File: config.mk
export PLATFORM = ihp-sg13g2
export DESIGN_NAME = score_record_bank_flat
export DESIGN_NICKNAME = d
export VERILOG_FILES = /design/src/rtl/score_record_bank_pkg.sv /design/src/rtl/score_record_bank_if.sv /design/src/rtl/score_record_bank_div3_seq.sv /design/src/rtl/score_record_bank.sv /design/src/flat_wrapper.sv
export SDC_FILE = /design/constraint.sdc
export NUM_CORES = 1
export LEC_CHECK = 0
export BUFFER_PORTS_ARGS = -buffer_cell sg13g2_buf_2
export CAP_MARGIN = 20
export CORE_MARGIN = 25
export CORE_UTILIZATION = 40
export CTS_CLUSTER_DIAMETER = 40
export DETAILED_ROUTE_END_ITERATION = 16
export HOLD_SLACK_MARGIN = 0.05
export PLACE_DENSITY = 0.64
export SLEW_MARGIN = 40
export SYNTH_ARGS = -nofsm -noshare
export SYNTH_HDL_FRONTEND = slang
export SYNTH_HIERARCHICAL = 1
export SYNTH_SLANG_ARGS = --single-unit
File: constraint.sdc
create_clock -name clk -period 9.3 [get_ports clk]
set_input_delay 0.93 -clock clk [delete_from_list [all_inputs] [get_ports clk]]
set_output_delay 0.93 -clock clk [all_outputs]
set_load 0.02 [all_outputs]
File: src/rtl/score_record_bank_pkg.sv
// ============================================================================
// Module      : score_record_bank_pkg
// Description : Shared constants, FSM encodings and index helper for the
//               learning-mode score record bank.
// Revision    : 1.0 - initial release
// ============================================================================
`default_nettype none

package score_record_bank_pkg;

    localparam int c_SCORE_W    = 32;
    localparam int c_NUM_USERS  = 4;
    localparam int c_NUM_SONGS  = 4;
    localparam int c_NUM_REC    = c_NUM_USERS * c_NUM_SONGS;
    localparam int c_REC_IDX_W  = 4;
    localparam int c_ACC_W      = c_SCORE_W + 2;
    localparam int c_DIV_ITER   = c_ACC_W;

    localparam logic [2:0] c_ST_IDLE = 3'd0;
    localparam logic [2:0] c_ST_SUM0 = 3'd1;
    localparam logic [2:0] c_ST_SUM1 = 3'd2;
    localparam logic [2:0] c_ST_SUM2 = 3'd3;
    localparam logic [2:0] c_ST_DIV  = 3'd4;
    localparam logic [2:0] c_ST_DONE = 3'd5;

    typedef logic [c_REC_IDX_W-1:0] rec_idx_t;

    function automatic rec_idx_t rec_idx(input logic [1:0] user, input logic [1:0] song);
        return {user, song};
    endfunction

endpackage

`default_nettype wire

File: src/rtl/score_record_bank_if.sv
// ============================================================================
// Module      : score_record_bank_if
// Description : Write / read / average request bundle between the learning
//               engine side (master) and the score record bank (slave).
// Revision    : 1.0 - initial release
// ============================================================================
`default_nettype none

interface score_record_bank_if #(
    parameter int SCORE_W = 32
);
    logic               wr_en;
    logic [1:0]         wr_user;
    logic [1:0]         wr_song;
    logic [SCORE_W-1:0] wr_score;
    logic               wr_ack;
    logic [1:0]         rd_user;
    logic [1:0]         rd_song;
    logic [SCORE_W-1:0] rd_score;
    logic               avg_req;
    logic [SCORE_W-1:0] avg_score;
    logic               avg_valid;
    logic               busy;

    modport master (
        output wr_en, wr_user, wr_song, wr_score, rd_user, rd_song, avg_req,
        input  wr_ack, rd_score, avg_score, avg_valid, busy
    );

    modport slave (
        input  wr_en, wr_user, wr_song, wr_score, rd_user, rd_song, avg_req,
        output wr_ack, rd_score, avg_score, avg_valid, busy
    );
endinterface

`default_nettype wire

File: src/rtl/score_record_bank_div3_seq.sv
// ============================================================================
// Module      : score_record_bank_div3_seq
// Description : Sequential restoring divide-by-3, one quotient bit per cycle,
//               MSB first. done is high during the final iteration cycle.
// Revision    : 1.0 - initial release
// ============================================================================
`default_nettype none

module score_record_bank_div3_seq
    import score_record_bank_pkg::*;
#(
    parameter int WIDTH = c_DIV_ITER
) (
    input  wire logic             clk,
    input  wire logic             rst_n,
    input  wire logic             start,
    input  wire logic [WIDTH-1:0] dividend,
    output logic      [WIDTH-1:0] quotient,
    output logic                  done
);
    localparam int c_CNT_W = $clog2(WIDTH + 1);

    logic [WIDTH-1:0]   r_shift;
    logic [1:0]         r_rem;
    logic [c_CNT_W-1:0] r_cnt;
    logic               r_run;

    logic               w_active;
    logic [c_CNT_W-1:0] w_cnt;
    logic [WIDTH-1:0]   w_src;
    logic [1:0]         w_rem;
    logic [2:0]         w_trial;
    logic               w_ge;
    logic [2:0]         w_trial_sub;
    logic [1:0]         w_rem_next;

    // start cycle performs iteration 0 directly on the dividend port
    assign w_active    = start | r_run;
    assign w_cnt       = start ? '0 : r_cnt;
    assign w_src       = start ? dividend : r_shift;
    assign w_rem       = start ? 2'd0 : r_rem;
    assign w_trial     = {w_rem, w_src[WIDTH-1]};
    assign w_ge        = (w_trial >= 3'd3);
    assign w_trial_sub = w_trial - 3'd3;
    assign w_rem_next  = w_ge ? w_trial_sub[1:0] : w_trial[1:0];
    assign done        = w_active && (w_cnt == c_CNT_W'(WIDTH - 1));
    assign quotient    = r_shift;

    always_ff @(posedge clk or negedge rst_n) begin
        if (!rst_n) begin
            r_shift <= '0;
            r_rem   <= 2'd0;
            r_cnt   <= '0;
            r_run   <= 1'b0;
        end else if (w_active) begin
            r_shift <= {w_src[WIDTH-2:0], w_ge};
            r_rem   <= w_rem_next;
            r_cnt   <= w_cnt + 1'b1;
            r_run   <= !done;
        end
    end

endmodule

`default_nettype wire

File: src/rtl/score_record_bank.sv
// ============================================================================
// Module      : score_record_bank
// Description : Per-user/per-song score store with edge-triggered writes,
//               registered write-first read-back and a sequential average.
// Revision    : 1.0 - initial release
// ============================================================================
`default_nettype none

module score_record_bank
    import score_record_bank_pkg::*;
#(
    parameter int SCORE_W = c_SCORE_W
) (
    input  wire logic          clk,
    input  wire logic          rst_n,
    score_record_bank_if.slave bus
);
    localparam int c_LOC_ACC_W = SCORE_W + 2;

    logic [SCORE_W-1:0]     r_rec [c_NUM_REC];
    logic                   r_wr_en_q;
    logic                   r_wr_ack;
    logic [SCORE_W-1:0]     r_rd_score;
    logic [2:0]             r_state;
    logic [1:0]             r_user;
    logic [c_LOC_ACC_W-1:0] r_acc;
    logic                   r_dirty;
    logic                   r_div_start;
    logic [SCORE_W-1:0]     r_avg;

    logic                   w_wr_fire;
    rec_idx_t               w_wr_idx;
    rec_idx_t               w_rd_idx;
    logic [1:0]             w_sum_song;
    logic [SCORE_W-1:0]     w_sum_val;
    logic                   w_dirty_hit;
    logic                   w_div_done;
    logic [c_LOC_ACC_W-1:0] w_quo;
    logic                   w_avg_valid;
    logic                   w_unused_quo_msb;

    assign w_wr_fire = bus.wr_en & ~r_wr_en_q;
    assign w_wr_idx  = rec_idx(bus.wr_user, bus.wr_song);
    assign w_rd_idx  = rec_idx(bus.rd_user, bus.rd_song);

    // slot 3 never contributes to the average, so writes to it cannot stale it
    assign w_dirty_hit = w_wr_fire && (r_state != c_ST_IDLE) && (bus.wr_user == r_user)
                         && (bus.wr_song != 2'(c_NUM_SONGS - 1));

    always_comb begin
        w_sum_song = 2'd0;
        case (r_state)
            c_ST_SUM1: w_sum_song = 2'd1;
            c_ST_SUM2: w_sum_song = 2'd2;
            default:   w_sum_song = 2'd0;
        endcase
    end

    assign w_sum_val = r_rec[rec_idx(r_user, w_sum_song)];

    always_ff @(posedge clk or negedge rst_n) begin
        if (!rst_n) begin
            for (int i = 0; i < c_NUM_REC; i++) r_rec[i] <= '0;
        end else if (w_wr_fire) begin
            r_rec[w_wr_idx] <= bus.wr_score;
        end
    end

    // wr_en_q comes out of reset high so a level already asserted is not an edge
    always_ff @(posedge clk or negedge rst_n) begin
        if (!rst_n) begin
            r_wr_en_q  <= 1'b1;
            r_wr_ack   <= 1'b0;
            r_rd_score <= '0;
        end else begin
            r_wr_en_q  <= bus.wr_en;
            r_wr_ack   <= w_wr_fire;
            r_rd_score <= (w_wr_fire && (w_wr_idx == w_rd_idx)) ? bus.wr_score
                                                                 : r_rec[w_rd_idx];
        end
    end

    always_ff @(posedge clk or negedge rst_n) begin
        if (!rst_n) begin
            r_state     <= c_ST_IDLE;
            r_user      <= 2'd0;
            r_acc       <= '0;
            r_dirty     <= 1'b0;
            r_div_start <= 1'b0;
            r_avg       <= '0;
        end else begin
            r_div_start <= 1'b0;
            if (w_dirty_hit) r_dirty <= 1'b1;
            case (r_state)
                c_ST_IDLE: begin
                    if (bus.avg_req) begin
                        r_user  <= bus.rd_user;
                        r_acc   <= '0;
                        r_dirty <= 1'b0;
                        r_state <= c_ST_SUM0;
                    end
                end
                c_ST_SUM0: begin
                    r_acc   <= r_acc + c_LOC_ACC_W'(w_sum_val);
                    r_state <= c_ST_SUM1;
                end
                c_ST_SUM1: begin
                    r_acc   <= r_acc + c_LOC_ACC_W'(w_sum_val);
                    r_state <= c_ST_SUM2;
                end
                c_ST_SUM2: begin
                    r_acc       <= r_acc + c_LOC_ACC_W'(w_sum_val);
                    r_div_start <= 1'b1;
                    r_state     <= c_ST_DIV;
                end
                c_ST_DIV: begin
                    if (w_div_done) r_state <= c_ST_DONE;
                end
                c_ST_DONE: begin
                    if (r_dirty) begin
                        r_dirty <= 1'b0;
                        r_acc   <= '0;
                        r_state <= c_ST_SUM0;
                    end else begin
                        r_avg   <= w_quo[SCORE_W-1:0];
                        r_state <= c_ST_IDLE;
                    end
                end
                default: r_state <= c_ST_IDLE;
            endcase
        end
    end

    score_record_bank_div3_seq #(
        .WIDTH (c_LOC_ACC_W)
    ) u_div3 (
        .clk      (clk),
        .rst_n    (rst_n),
        .start    (r_div_start),
        .dividend (r_acc),
        .quotient (w_quo),
        .done     (w_div_done)
    );

    // quotient MSBs are provably zero since acc <= 3*(2^SCORE_W - 1)
    assign w_unused_quo_msb = |w_quo[c_LOC_ACC_W-1:SCORE_W];

    assign w_avg_valid   = (r_state == c_ST_DONE) && !r_dirty;
    assign bus.avg_valid = w_avg_valid;
    assign bus.avg_score = w_avg_valid ? w_quo[SCORE_W-1:0] : r_avg;
    assign bus.busy      = (r_state != c_ST_IDLE);
    assign bus.wr_ack    = r_wr_ack;
    assign bus.rd_score  = r_rd_score;

endmodule

`default_nettype wire

File: src/flat_wrapper.sv
// flat-port wrapper written by rule: the top's interface ports become plain ports
module score_record_bank_flat import score_record_bank_pkg::*;
#(
    parameter int SCORE_W = c_SCORE_W
)
  (clk, rst_n, bus_wr_en, bus_wr_user, bus_wr_song, bus_wr_score, bus_rd_user, bus_rd_song, bus_avg_req, bus_wr_ack, bus_rd_score, bus_avg_score, bus_avg_valid, bus_busy);
  score_record_bank_if #(.SCORE_W(SCORE_W)) bus_i ();
  input  wire logic clk;
  input  wire logic rst_n;
  input wire logic [$bits(bus_i.wr_en)-1:0] bus_wr_en;
  input wire logic [$bits(bus_i.wr_user)-1:0] bus_wr_user;
  input wire logic [$bits(bus_i.wr_song)-1:0] bus_wr_song;
  input wire logic [$bits(bus_i.wr_score)-1:0] bus_wr_score;
  input wire logic [$bits(bus_i.rd_user)-1:0] bus_rd_user;
  input wire logic [$bits(bus_i.rd_song)-1:0] bus_rd_song;
  input wire logic [$bits(bus_i.avg_req)-1:0] bus_avg_req;
  output wire logic [$bits(bus_i.wr_ack)-1:0] bus_wr_ack;
  output wire logic [$bits(bus_i.rd_score)-1:0] bus_rd_score;
  output wire logic [$bits(bus_i.avg_score)-1:0] bus_avg_score;
  output wire logic [$bits(bus_i.avg_valid)-1:0] bus_avg_valid;
  output wire logic [$bits(bus_i.busy)-1:0] bus_busy;
  assign bus_i.wr_en = bus_wr_en;
  assign bus_i.wr_user = bus_wr_user;
  assign bus_i.wr_song = bus_wr_song;
  assign bus_i.wr_score = bus_wr_score;
  assign bus_i.rd_user = bus_rd_user;
  assign bus_i.rd_song = bus_rd_song;
  assign bus_i.avg_req = bus_avg_req;
  assign bus_wr_ack = bus_i.wr_ack;
  assign bus_rd_score = bus_i.rd_score;
  assign bus_avg_score = bus_i.avg_score;
  assign bus_avg_valid = bus_i.avg_valid;
  assign bus_busy = bus_i.busy;
  score_record_bank #(.SCORE_W(SCORE_W)) u_core (.clk(clk), .rst_n(rst_n), .bus(bus_i));
endmodule
; ---- Word-level counts from Yosys, hierarchy flattened
; Index checks and enable logic that the tools add are counted.
; W data, S select, Z words.
[op_classes]
bitwise_logic = 7
reduce_logical = 17
n_eq_ne = 12
addsub = 3
n_mux = 28
n_lt_le_gt_ge = 5
[ops]
columns = op, count
row1 = $bwmux W512, 1
row2 = $bmux W32 S4, 2
row3 = $mux W32, 7
row4 = $demux W32 S4, 1
row5 = $mux W34, 3
row6 = $pmux W34 S3, 1
row7 = $add A34 B32 Y34, 1
row8 = $pmux W3 S6, 1
row9 = $ge A5 B5 Y1 const B, 3
row10 = $not A4 Y5, 3
row11 = $logic_and A1 B1 Y1, 7
row12 = $add A6 B1 Y6 const B, 1
row13 = $eq A3 B2 Y1 const B, 2
row14 = $eq A3 B3 Y1 const B, 2
row15 = $eq A6 B6 Y1 const B, 1
row16 = $mux W3, 2
row17 = $mux W6, 1
row18 = $ne A2 B2 Y1 const B, 3
row19 = $reduce_and A2 Y1, 3
row20 = $reduce_bool A3 Y1, 2
row21 = $lt A5 B1 Y1 const B, 1
row22 = $mux W1, 5
row23 = $eq A4 B4 Y1, 1
row24 = $mux W2, 2
row25 = 14 further kinds, 16
[word_totals]
inputBits = 44
out_inout_bits = 67
regBits = 662
wordCells = 101

; ---- Longest topological paths before layout
; Gate-level depths: netlist of the first run.
[depth]
depth_word = 8
mapped_depth = 25
depth_no_buf = 17

; ---- Modules after synthesis
; The synthesis of the first run kept the hierarchy.
[by_module_without_submodules]
columns = module, area_per_inst_um2, seq_area_each_um2, instances, cells_per_inst
row1 = score_record_bank, 60128.2, 30324.1, 1, 2465
row2 = score_record_bank_div3_seq, 3792.0, 2106.5, 1, 233

; ---- Least setup slack after synthesis of the first run
; Ideal clock, no wire load.
[synth_path]
kind = register to register
start = register u_core.r_user[0]
end = register u_core.r_acc[31]
period_less_slack_ns = 3.145
setup_ns = 0.118
path_buffers = 8
setup_slack_ns = 6.155
arrival_ns = 3.027
stages_incl_launch_ff = 21
required_ns = 9.182
cell_sequence = dfrbpq_1 buf_4 buf_8 buf_8 buf_8 buf_2 buf_1 mux4_1 mux2_1 a221oi_1 nand4_1 buf_4 a221oi_1 o21ai_1 a221oi_1 buf_4 nor4_2 nor4_2 xnor2_1 and2_1 mux2_1
[synth_via]
elab_chain_len = 6
[synth_lines]
columns = item, line_no
row1 = from (decl), score_record_bank.sv:25  ; logic [1:0] r_user;
row2 = from (signal assigned), score_record_bank.sv:97  ; r_user <= bus.rd_user;
row3 = $not A4 Y5 (not written as such), score_record_bank.sv:59  ; assign w_sum_val = r_rec[rec_idx(r_user, w_sum_song)];
row4 = $bmux W32 S4, score_record_bank.sv:59
row5 = $mux W32 (not written as such) (2 in a row), score_record_bank.sv:59
row6 = $add A34 B32 Y34, "score_record_bank.sv:104, score_record_bank.sv:108, score_record_bank.sv:112"
row7 = $pmux W34 S3, score_record_bank.sv:94  ; case (r_state)
row8 = to (signal assigned), score_record_bank.sv:104  ; r_acc <= r_acc + c_LOC_ACC_W'(w_sum_val);
row9 = to (signal assigned), score_record_bank.sv:108  ; r_acc <= r_acc + c_LOC_ACC_W'(w_sum_val);
row10 = to (signal assigned), score_record_bank.sv:112  ; r_acc <= r_acc + c_LOC_ACC_W'(w_sum_val);
row11 = to (decl), score_record_bank.sv:26  ; logic [c_LOC_ACC_W-1:0] r_acc;
; No other way between the ends. The select of a mux whose other input is x is not followed.
; A chain may end at the register's enable or synchronous reset.

; ---- Worst setup path after layout of the first run
[layout_path]
start = register u_core.r_state[1]
end = register u_core.r_acc[31]
[layout_via]
elab_chain_len = 8
elab_cells_between_ends = 17
classes_between = 1 x add/sub / 6 x eq/ne / 5 x mux / 1 x bitwise / 4 x reduce/logical
[layout_lines]
columns = item, line_no
row1 = from (decl), score_record_bank.sv:24  ; logic [2:0] r_state;
row2 = from (signal assigned), score_record_bank.sv:85  ; r_state <= c_ST_IDLE;
row3 = from (signal assigned), score_record_bank.sv:100  ; r_state <= c_ST_SUM0;
row4 = from (signal assigned), score_record_bank.sv:105  ; r_state <= c_ST_SUM1;
row5 = $eq A3 B2 Y1, "score_record_bank.sv:52, score_record_bank.sv:94"
row6 = $pmux W2 S2, score_record_bank.sv:52  ; case (r_state)
row7 = $not A4 Y5 (not written as such), score_record_bank.sv:59
row8 = $bmux W32 S4, score_record_bank.sv:59
row9 = $mux W32 (not written as such) (2 in a row), score_record_bank.sv:59
row10 = $add A34 B32 Y34, "score_record_bank.sv:104, score_record_bank.sv:108, score_record_bank.sv:112"
row11 = $pmux W34 S3, score_record_bank.sv:94
; Parallel ways exist; a longest one is shown, timed or not. The select of a mux whose other input is x is not followed.

==> reports/metrics.yaml, run 1 <==
outcome: "finished, violations left"
violations: "max-fanout violations"
syn_inst: 2698
drv_fanout: 1
cts_tree: "built"
wirelength_metal2_microns: 69860
synth_compound_area_share_pct: 4.608
period_needed_ns: 4.808
synth.area.mux_share_pct: 32.03
fmax_ghz: 0.2080
antenna_found_initial: 0
rsz0062_at_grt: "false"
seq_area_frac_synth_pct: 50.74
hold_buffers: 0
cp-end-kind: "flip-flop"
grt_pass1_wl_microns: 206000
taps: 0
cts_resized: 0
rows: 105
cp_data_arrival_time_ns: 5.09
total_power_w: 0.01245
fp.dieH_microns: 449.8
worstPathRequired_ns: 9.59
synth_xor_area_share_pct: 0.8402
drc: 0
min_path_type: "flip-flop to flip-flop"
port_buffers: 110
first_iter_violations: 1346
netlist_area_sq_mm: 0.06392
detailed_place_hpwl_microns: 104100
n_fill_cell: 8419
synthSimpleGateAreaFrac_pct: 6.781
start_util_pct: 40.38
critPathBufInv: 4
synth_cell_types: 40
layout_setup_ws_ns: 4.492
gp_congestion: 0.4902
syn-mean-instance-area_sq_um: 23.69
grt_max_degree: 17
p_leak_nw: 5864
grt_pass1_vias: 25149
ir_drop_mv: 11.71
cts_setup_buffers: 0
layout-drive-gt1-share_pct: 11.85
maxCapViolations: 0
ioPinCount: 111
gr-total-overflow: 0
ys_warn_count: 5
syn_to_final_growth_pct: 17.28
vias_per_cell: 7.467
ant_nets: 0
synth_comb_area_leader: "multiplexers"
powerDensity_mw_per_mm2: 166.1
r2r_setup_slack_ns: 4.49
die_w_microns: 449.8
routedWlPerCell_microns: 44.10
cts_htree_levels: 5
setup_violations: 0
clkTransAtPathRegs_ns: 0.02
fin_crit_sh_pct: 51.70
cts_max_path_buffers: 4
hold_violations: 0
cts-root-buf: "buf_16"
critPathKind: "flip-flop to flip-flop"
dr.pass1.iters: 5
max_slew_margin_pct: 52.23
crit_top_cell: "buf_1"
setup_tns_ns: 0
cp_slowest_cell: "a221oi_1"
crit_chain: "buf_1 > nor2b_2 > nand2_2 > buf_1 > buf_1 > buf_1 > mux4_1 > mux4_1 > xnor2_1 > nand4_1 > nor4_1 > o21ai_1 > nand4_1 > a221oi_1 > o21ai_1 > a221oi_1 > nor3_1 > nor4_2 > xnor2_1 > and2_1 > mux2_1"
clk_latency_ns: 0.41
synth_nets: 2742
critPathMaxFanout: 8
slew_violations: 0
ys_ff_latch: 662
slowest_delay_ns: 0.38
die-area_sq_mm: 0.2023
metal4_length_microns: 2473
worstMarginPinSlew_ns: 1.198
wl_metal3_microns: 67560
fin_nets: 3122
place_ws_ns: 4.570
vias: 23700
finClkSkew_ns: 0.02109
cp_top_family: "simple AND/OR/NAND/NOR gates"
n_antenna_cell: 0
worst_setup_path_start_kind: "flip-flop"
cts_buffers: 185
routed_wl_microns: 140000
coreArea_sq_mm: 0.1583
grt_usage_pct: 8.810
cts.sinks: 662
-- worst reg2reg max path: cells and delay by family (launching register included) --
family / cells / stage delay, ns
AO/OA/AOI/OAI: 4 / 0.92
buffers and inverters: 4 / 1.10
XOR/XNOR: 2 / 0.32
multiplexers: 3 / 0.76
flip-flops: 1 / 0.18
AND/OR/NAND/NOR: 8 / 1.41
-- state kept, by name, indices dropped and copies added (netlist names) --
register and flops:
u_core/bus.rd_score 32, u_core/r_avg 32, u_core/r_wr_en_q 1, u_core/u_div3/r_run 1, u_core/u_div3/quotient 34, u_core/u_div3/r_cnt 6, u_core/u_div3/r_rem 2, u_core/r_user 2
u_core/r_rec 512, u_core/r_acc 34, u_core/r_div_start 1, u_core/r_state 3, u_core/r_dirty 1, u_core/bus.wr_ack 1
-- cells in the mapped netlist --
| cell type | count | share of area, % |
|---|---|---|
| a21o_1 | 20 | 0.40 |
| a21oi_1 | 82 | 1.2 |
| a21oi_2 | 2 | 0.045 |
| a221oi_1 | 40 | 0.91 |
| a22oi_1 | 28 | 0.48 |
| and2_1 | 57 | 0.81 |
| and3_1 | 7 | 0.14 |
| and4_1 | 14 | 0.32 |
| buf_1 | 240 | 2.7 |
| buf_16 | 4 | 0.28 |
| buf_2 | 34 | 0.48 |
| buf_4 | 16 | 0.36 |
| buf_8 | 18 | 0.66 |
| dfrbpq_1 | 662 | 51 |
| inv_1 | 50 | 0.43 |
| inv_2 | 2 | 0.023 |
| inv_4 | 2 | 0.034 |
| mux2_1 | 635 | 18 |
| mux4_1 | 235 | 14 |
| nand2_1 | 102 | 1.2 |
| nand2_2 | 3 | 0.051 |
| nand2b_1 | 31 | 0.44 |
| nand2b_2 | 1 | 0.023 |
| nand3_1 | 42 | 0.60 |
| nand3b_1 | 12 | 0.24 |
| nand4_1 | 20 | 0.34 |
| nor2_1 | 78 | 0.89 |
| nor2_2 | 1 | 0.017 |
| nor2b_1 | 32 | 0.45 |
| nor2b_2 | 1 | 0.020 |
| nor3_1 | 34 | 0.48 |
| nor3_2 | 2 | 0.051 |
| nor4_1 | 7 | 0.12 |
| nor4_2 | 2 | 0.068 |
| o21ai_1 | 114 | 1.6 |
| or2_1 | 11 | 0.16 |
| or3_1 | 14 | 0.28 |
| or4_1 | 6 | 0.14 |
| xnor2_1 | 32 | 0.73 |
| xor2_1 | 5 | 0.11 |
-- cell usage in the layout, fill, tap and decap left out, drive strengths merged --
cell type / Yosys / layout
or4: 6 / 6
or3: 14 / 14
a21oi: 84 / 84
and2: 57 / 57
buf: 312 / 725
inv: 54 / 117
a221oi: 40 / 40
a21o: 20 / 20
xnor2: 32 / 32
and3: 7 / 7
or2: 11 / 11
xor2: 5 / 5
nor3: 36 / 36
nand4: 20 / 20
nor4: 9 / 9
mux2: 635 / 635
nand2: 105 / 105
nand2b: 32 / 32
nand3b: 12 / 12
mux4: 235 / 235
a22oi: 28 / 28
o21ai: 114 / 114
and4: 14 / 14
nor2b: 33 / 33
dfrbpq: 662 / 662
nor2: 79 / 79
nand3: 42 / 42
-- logic make-up after synthesis --
family | count (synthesis)
flip-flops | 662
AND/OR/NAND/NOR | 477
multiplexers | 870
XOR/XNOR | 37
AO/OA/AOI/OAI | 286
buffers and inverters | 366
-- metrics by stage --
| stage | instance area [sq um] | instances | util, % | hold slack (ns) |
|---|---|---|---|---|
| after floorplan | 63920 | 2698 | - | 0.2656 |
| after global placement | 64900 | 2891 | 40.99 | 0.3028 |
| after detailed placement | 64900 | 2891 | 40.99 | 0.3102 |
| after CTS | 74970 | 3174 | 47.35 | 0.3167 |
| after global routing | 74970 | 3174 | 47.35 | 0.3239 |
| final | 74970 | 3174 | 47.35 | 0.3146 |
-- per-layer routing --
metal,vias up,track usage [%],share of wire [%]
Metal5,-,0,0.055
Metal4,8,0.1008,1.8
Metal3,470,15.43,48
Metal2,11611,20.10,50
Metal1,11611,-,-
-- power by group --
part | switching, W | total [W] | internal (W)
Sequential | 0.000328 | 0.00507 | 0.00474
Clock | 0.00124 | 0.00458 | 0.00334
Combinational | 0.00145 | 0.00280 | 0.00135
-- path summary, 6_finish.rpt --
check	startpoint	to	depth (start not counted)
worst max-delay path	u_core/r_state[1]	u_core/r_acc[31]	21
worst max register to register	u_core/r_state[1]	u_core/r_acc[31]	21
max in group asynchronous	rst_n	u_core/r_rec[25]	10
worst min register to register	u_core/r_rec[148]	u_core/r_rec[148]	1
worst min-delay path	u_core/r_rec[148]	u_core/r_rec[148]	1
min in group asynchronous	rst_n	u_core/bus.rd_score[5]	1
-- final cells by class --
cell class,instances,area [sq um],area share [%]
Sequential cell,662,32430,43.26
Multi-Input combinational cell,1670,28290,37.74
Clock buffer,220,9631,12.85
Timing Repair Buffer,505,3865,5.155
Clock inverter,63,440.9,0.5881
Inverter,54,308.4,0.4114
No activity file was read; power rests on OpenSTA's default activity.
==> run 2, diff against run 1 <==
clock period = 4.8 ns   (was 9.3 ns; I/O delays follow)
==> run 2 against run 1 <==
The flow still finishes with violations (max-fanout violations). Largest cell class unchanged. Sequential share of layout area decreased by 0.085 points. Cell area is 0.20% higher. Largest power group unchanged. Critical path depth down 4. Sequential power increased by 94%. Sequential cell count is the same. Highest routed layer unchanged. Wire length grew 0.94%.
==> reports/metrics.yaml, run 2 (synthesis gave the netlist of run 1 again) <==
cts_max_path_buffers: 4
cp-end-kind: "flip-flop"
drc: 0
max_slew_margin_pct: 51.27
period_needed_ns: 4.350
cp_data_arrival_time_ns: 4.63
pwr-share-comb_pct: 22.5
final_util_pct: 47.45
min_path_type: "primary input to flip-flop"
setup_violations: 0
maxCapViolations: 0
worstPathRequired_ns: 5.08
p_int_w: 0.01829
start_util_pct: 40.38
worstMarginPinSlew_ns: 1.222
clkTransAtPathRegs_ns: 0.02
fmax_ghz: 0.2299
cts-root-buf: "buf_16"
cts_tree: "built"
cts_buffers: 184
routed_wl_microns: 141300
die-area_sq_mm: 0.2023
grt_max_degree: 17
total_power_w: 0.02414
crit_top_cell: "a221oi_1"
first_iter_violations: 1404
ioPinCount: 111
hold_depth: 2
rows: 105
grt_usage_pct: 8.859
crit_chain: "nand3b_1 > inv_4 > nor2_1 > a221oi_1 > nor2b_1 > a221oi_1 > a21oi_2 > o21ai_1 > nand4_1 > a221oi_1 > o21ai_1 > a221oi_1 > nor3_1 > nor4_2 > xnor2_1 > and2_1 > mux2_1"
fin_crit_sh_pct: 90.63
layoutNonFillerInstCount: 3185
p_leak_nw: 5865
finClkSkew_ns: 0.02348
detailed_place_hpwl_microns: 105500
n_antenna_cell: 0
pwr-share-clk_pct: 36.7
violations: "max-fanout violations"
fin_nets: 3133
regArea_sq_mm: 0.03243
fp.dieH_microns: 449.8
layout_setup_ws_ns: 0.4496
coreArea_sq_mm: 0.1583
mostFrequentLayoutCells: "662 x dfrbpq_1, 635 x mux2_1, 393 x buf_1"
p_seq_share_pct: 40.8
critPathMaxFanout: 8
powerDensity_mw_per_mm2: 321.4
ant_nets: 0
gr-total-overflow: 0
hold_violations: 0
slowest_delay_ns: 0.53
clk_latency_ns: 0.41
syn_to_final_growth_pct: 17.51
rsz0062_at_grt: "false"
p_sw_w: 0.005841
switching_share_pct: 24.20
grt_pass1_wl_microns: 206700
worst_setup_path_start_kind: "flip-flop"
antenna_found_initial: 2
cts_htree_levels: 5
slew_violations: 0
cp_slowest_cell: "a221oi_1"
die_w_microns: 449.8
place_inst: 2903
dr.pass1.iters: 5
final_common_cell: "dfrbpq_1"
port_buffers: 110
outcome: "finished, violations left"
critPathKind: "flip-flop to flip-flop"
multiInputGateArea_sq_mm: 0.02830
drv_fanout: 1
vias: 24064
hold_buffers: 0
r2r_setup_slack_ns: 0.45
largest-register: "u_core/r_rec"
place_ws_ns: 0.3745
routedWlPerCell_microns: 44.36
vias_per_cell: 7.555
setup_tns_ns: 0
grt_pass1_vias: 25130
ir_drop_mv: 12.39
cts_setup_buffers: 0
taps: 0
cts.sinks: 662
largest_register_ffs: 512
n_fill_cell: 8378
ff2ff_path_depth: 17
layout-drive-gt1-share_pct: 12.65
gp_congestion: 0.4977
## run 2: cell count changes in the layout (fill, tap and decap cells not counted)
cell    delta
buf_2     +11
nor2_2     +1
nor2_1     -1
buf_8      +6
buf_4      +3
inv_4      +4
inv_1     -13
buf_1      -2
buf_16     -3
inv_2      +5
## run 2: worst paths after layout
check	endpoint	start
worst min-delay path	u_core/r_wr_en_q	bus_wr_en
min in group asynchronous	u_core/r_rec[129]	rst_n
max in group asynchronous	u_core/r_rec[141]	rst_n
worst max-delay path	u_core/r_acc[31]	u_core/r_state[0]
worst min register to register	u_core/u_div3/quotient[5]	u_core/r_acc[4]
worst max register to register	u_core/r_acc[31]	u_core/r_state[0]
## run 2: final cells by class
| cell class | count | area share, % |
|---|---|---|
| multi-input combinational | 1670 | 37.67 |
| sequential | 662 | 43.17 |
| timing repair buffer | 517 | 5.316 |
| inverter | 54 | 0.4106 |
| clock buffer | 223 | 12.83 |
| clock inverter | 59 | 0.5990 |
## run 2: critical path, delay by kind of cell (launching register included)
family,cells,cell delay [ns]
buffers and inverters,1,0.11
XOR/XNOR,1,0.19
multiplexers,1,0.09
flip-flops,1,0.31
AO/OA/AOI/OAI,7,1.94
AND/OR/NAND/NOR,7,1.59
## run 2: power groups by stage
stage / combinational [W] / clock [W] / sequential [W]
floorplan: 0.00431 / 0 / 0.00961
global placement: 0.00523 / 0 / 0.00983
detailed placement: 0.00537 / 0 / 0.00988
CTS: 0.00541 / 0.00887 / 0.00984
global route: 0.00587 / 0.00913 / 0.00995
finish: 0.00544 / 0.00886 / 0.00984
## run 2: through the flow
| stage | cell area (sq um) | hold slack [ns] |
|---|---|---|
| after global routing | 75120 | 0.1026 |
| final | 75120 | 0.2018 |
| after floorplan | 63920 | 0.2656 |
| after CTS | 75110 | 0.1228 |
| after global placement | 65030 | 0.3030 |
| after detailed placement | 65030 | 0.3102 |
## run 2: what timing repair did
| action | CTS | global route |
|---|---|---|
| setup endpoints to repair | 0 | 1 |
| resized for setup | 0 | 1 |
| endpoints found under the hold margin | 0 | 0 |
## run 2: per-layer routing
layer	GRT usage [%]	part of all wire (%)	wire (microns)
Metal5	0.04681	0.22	309
Metal4	0.09673	2.7	3835
Metal3	15.25	47	66590
Metal2	20.50	50	70550
==> run 3, diff against run 2 <==
PLACE_DENSITY = not set   (was 0.64)
==> run 3 against run 2 <==
The flow still finishes with violations (max-fanout violations). Core utilization decreased by 0.39 points. Power shrank 1.9%. Clock power down 5.2%. Wire length shrank 1.4%. Global-route usage down 0.12 points. Largest power group unchanged. Sequential cell count did not move. Register-to-register slack lost 0.15 ns. Non-clock buffer count is 1 higher. Sequential share of layout area is 0.36 points higher. First-iteration DRC count rose by 3.0%. Largest cell class unchanged.
==> reports/metrics.yaml, run 3 (synthesis gave the netlist of run 1 again) <==
cts-root-buf: "buf_16"
largest-register: "u_core/r_rec"
die_w_microns: 449.8
max_slew_margin_pct: 61.15
coreArea_sq_mm: 0.1583
n_antenna_cell: 0
setup_violations: 0
start_util_pct: 40.38
first_iter_violations: 1446
violations: "max-fanout violations"
routed_wl_microns: 139300
cts_htree_levels: 5
worst_setup_path_start_kind: "flip-flop"
vias_per_cell: 7.503
powerDensity_mw_per_mm2: 317.8
grtUsagemetal2_pct: 20.28
grt_pass1_wl_microns: 204700
busiest_layer: "Metal2"
vias: 23762
cts_setup_buffers: 0
grt_max_degree: 17
pwr-share-clk_pct: 35.5
port_buffers: 110
ant_nets: 0
pwr-share-comb_pct: 23.0
r2r_setup_slack_ns: 0.30
routedWlPerCell_microns: 44.00
grt_pass1_vias: 25025
cts_max_path_buffers: 4
gr-total-overflow: 0
die-area_sq_mm: 0.2023
drv_fanout: 1
slew_violations: 0
outcome: "finished, violations left"
final_common_cell: "dfrbpq_1"
grt_use_metal4_pct: 0.02881
clkTransAtPathRegs_ns: 0.02
p_seq_share_pct: 41.5
grt_usage_pct: 8.744
rows: 105
cts.sinks: 662
maxCapViolations: 0
clk_latency_ns: 0.41
period_needed_ns: 4.498
cts_buffers: 178
layout_setup_ws_ns: 0.3018
antenna_found_initial: 0
critPathKind: "flip-flop to flip-flop"
largest_register_ffs: 512
hold_violations: 0
place_ws_ns: 0.2582
rsz0062_at_grt: "false"
syn_to_final_growth_pct: 16.55
worstMarginPinSlew_ns: 0.9741
p_sw_w: 0.005752
detailed_place_hpwl_microns: 104300
cp-end-kind: "flip-flop"
ioPinCount: 111
fin_nets: 3128
fp.dieH_microns: 449.8
critPathMaxFanout: 8
min_path_type: "primary input to flip-flop"
cp_data_arrival_time_ns: 4.78
cts_tree: "built"
p_int_w: 0.01792
ir_drop_mv: 7.754
gp_congestion: 0.4950
mostFrequentLayoutCells: "662 x dfrbpq_1, 635 x mux2_1, 397 x buf_1"
drc: 0
whs_ns: 0.2034
layout-drive-gt1-share_pct: 12.06
finClkSkew_ns: 0.02259
dr.pass1.iters: 6
p_leak_nw: 5896
switching_share_pct: 24.30
fmax_ghz: 0.2223
taps: 0
fin_crit_sh_pct: 93.71
setup_tns_ns: 0
metal3_usage_pct: 15.11
total_power_w: 0.02367
worstPathRequired_ns: 5.08
## run 3: critical path: stages (launching register included)
cell and delay [ns]:
dfrbpq_1 0.19, buf_1 0.16, nand3b_1 0.40, inv_4 0.16, nor2_1 0.25, a221oi_1 0.50
nor2b_1 0.10, a221oi_1 0.23, a21oi_2 0.12, o21ai_1 0.31, nand4_1 0.36, a221oi_1 0.26
o21ai_1 0.13, a221oi_1 0.37, nor4_2 0.13, nor4_2 0.29, xnor2_1 0.17, and2_1 0.12
mux2_1 0.09
## run 3: cell type report
cell class | count | area [sq um]
clock inverter | 53 | 390.1
multi-input combinational | 1670 | 28300
sequential | 662 | 32430
fill | 8372 | 83810
inverter | 54 | 308.4
clock buffer | 210 | 9090
timing repair buffer | 518 | 3984
## run 3: final timing paths
| path | cells after the start | end | from |
|---|---|---|---|
| min reg2reg | 2 | u_core/u_div3/quotient[5] | u_core/r_acc[4] |
| max in group asynchronous | 6 | u_core/u_div3/r_cnt[2] | rst_n |
| min in group asynchronous | 2 | u_core/r_rec[254] | rst_n |
| max reg2reg | 18 | u_core/r_acc[31] | u_core/r_state[1] |
| min | 2 | u_core/r_wr_en_q | bus_wr_en |
| max | 18 | u_core/r_acc[31] | u_core/r_state[1] |
## run 3: power by group through the flow
stage               sequential (W)  combinational [W]  clock (W)
global placement           0.00980            0.00525          0
finish                     0.00982            0.00545    0.00840
floorplan                  0.00961            0.00431          0
global route               0.00992            0.00588    0.00866
CTS                        0.00981            0.00541    0.00841
detailed placement         0.00985            0.00538          0
## run 3: metal layers
layer	vias up	wire (microns)
Metal5	-	46
Metal4	7	3040
Metal3	565	66490
Metal2	11618	69750
Metal1	11572	-
## run 3: what timing repair did
action,in CTS,in global routing
setup endpoints to repair,0,1
gates resized for setup,0,1
hold buffers,0,0
## run 3: through the flow
step | std cells | instance area (sq um) | utilization, %
floorplan | 2698 | 63920 | -
global placement | 2904 | 65020 | 41.07
detailed placement | 2904 | 65020 | 41.07
CTS | 3167 | 74500 | 47.06
global route | 3167 | 74500 | 47.06
finish | 3167 | 74500 | 47.06
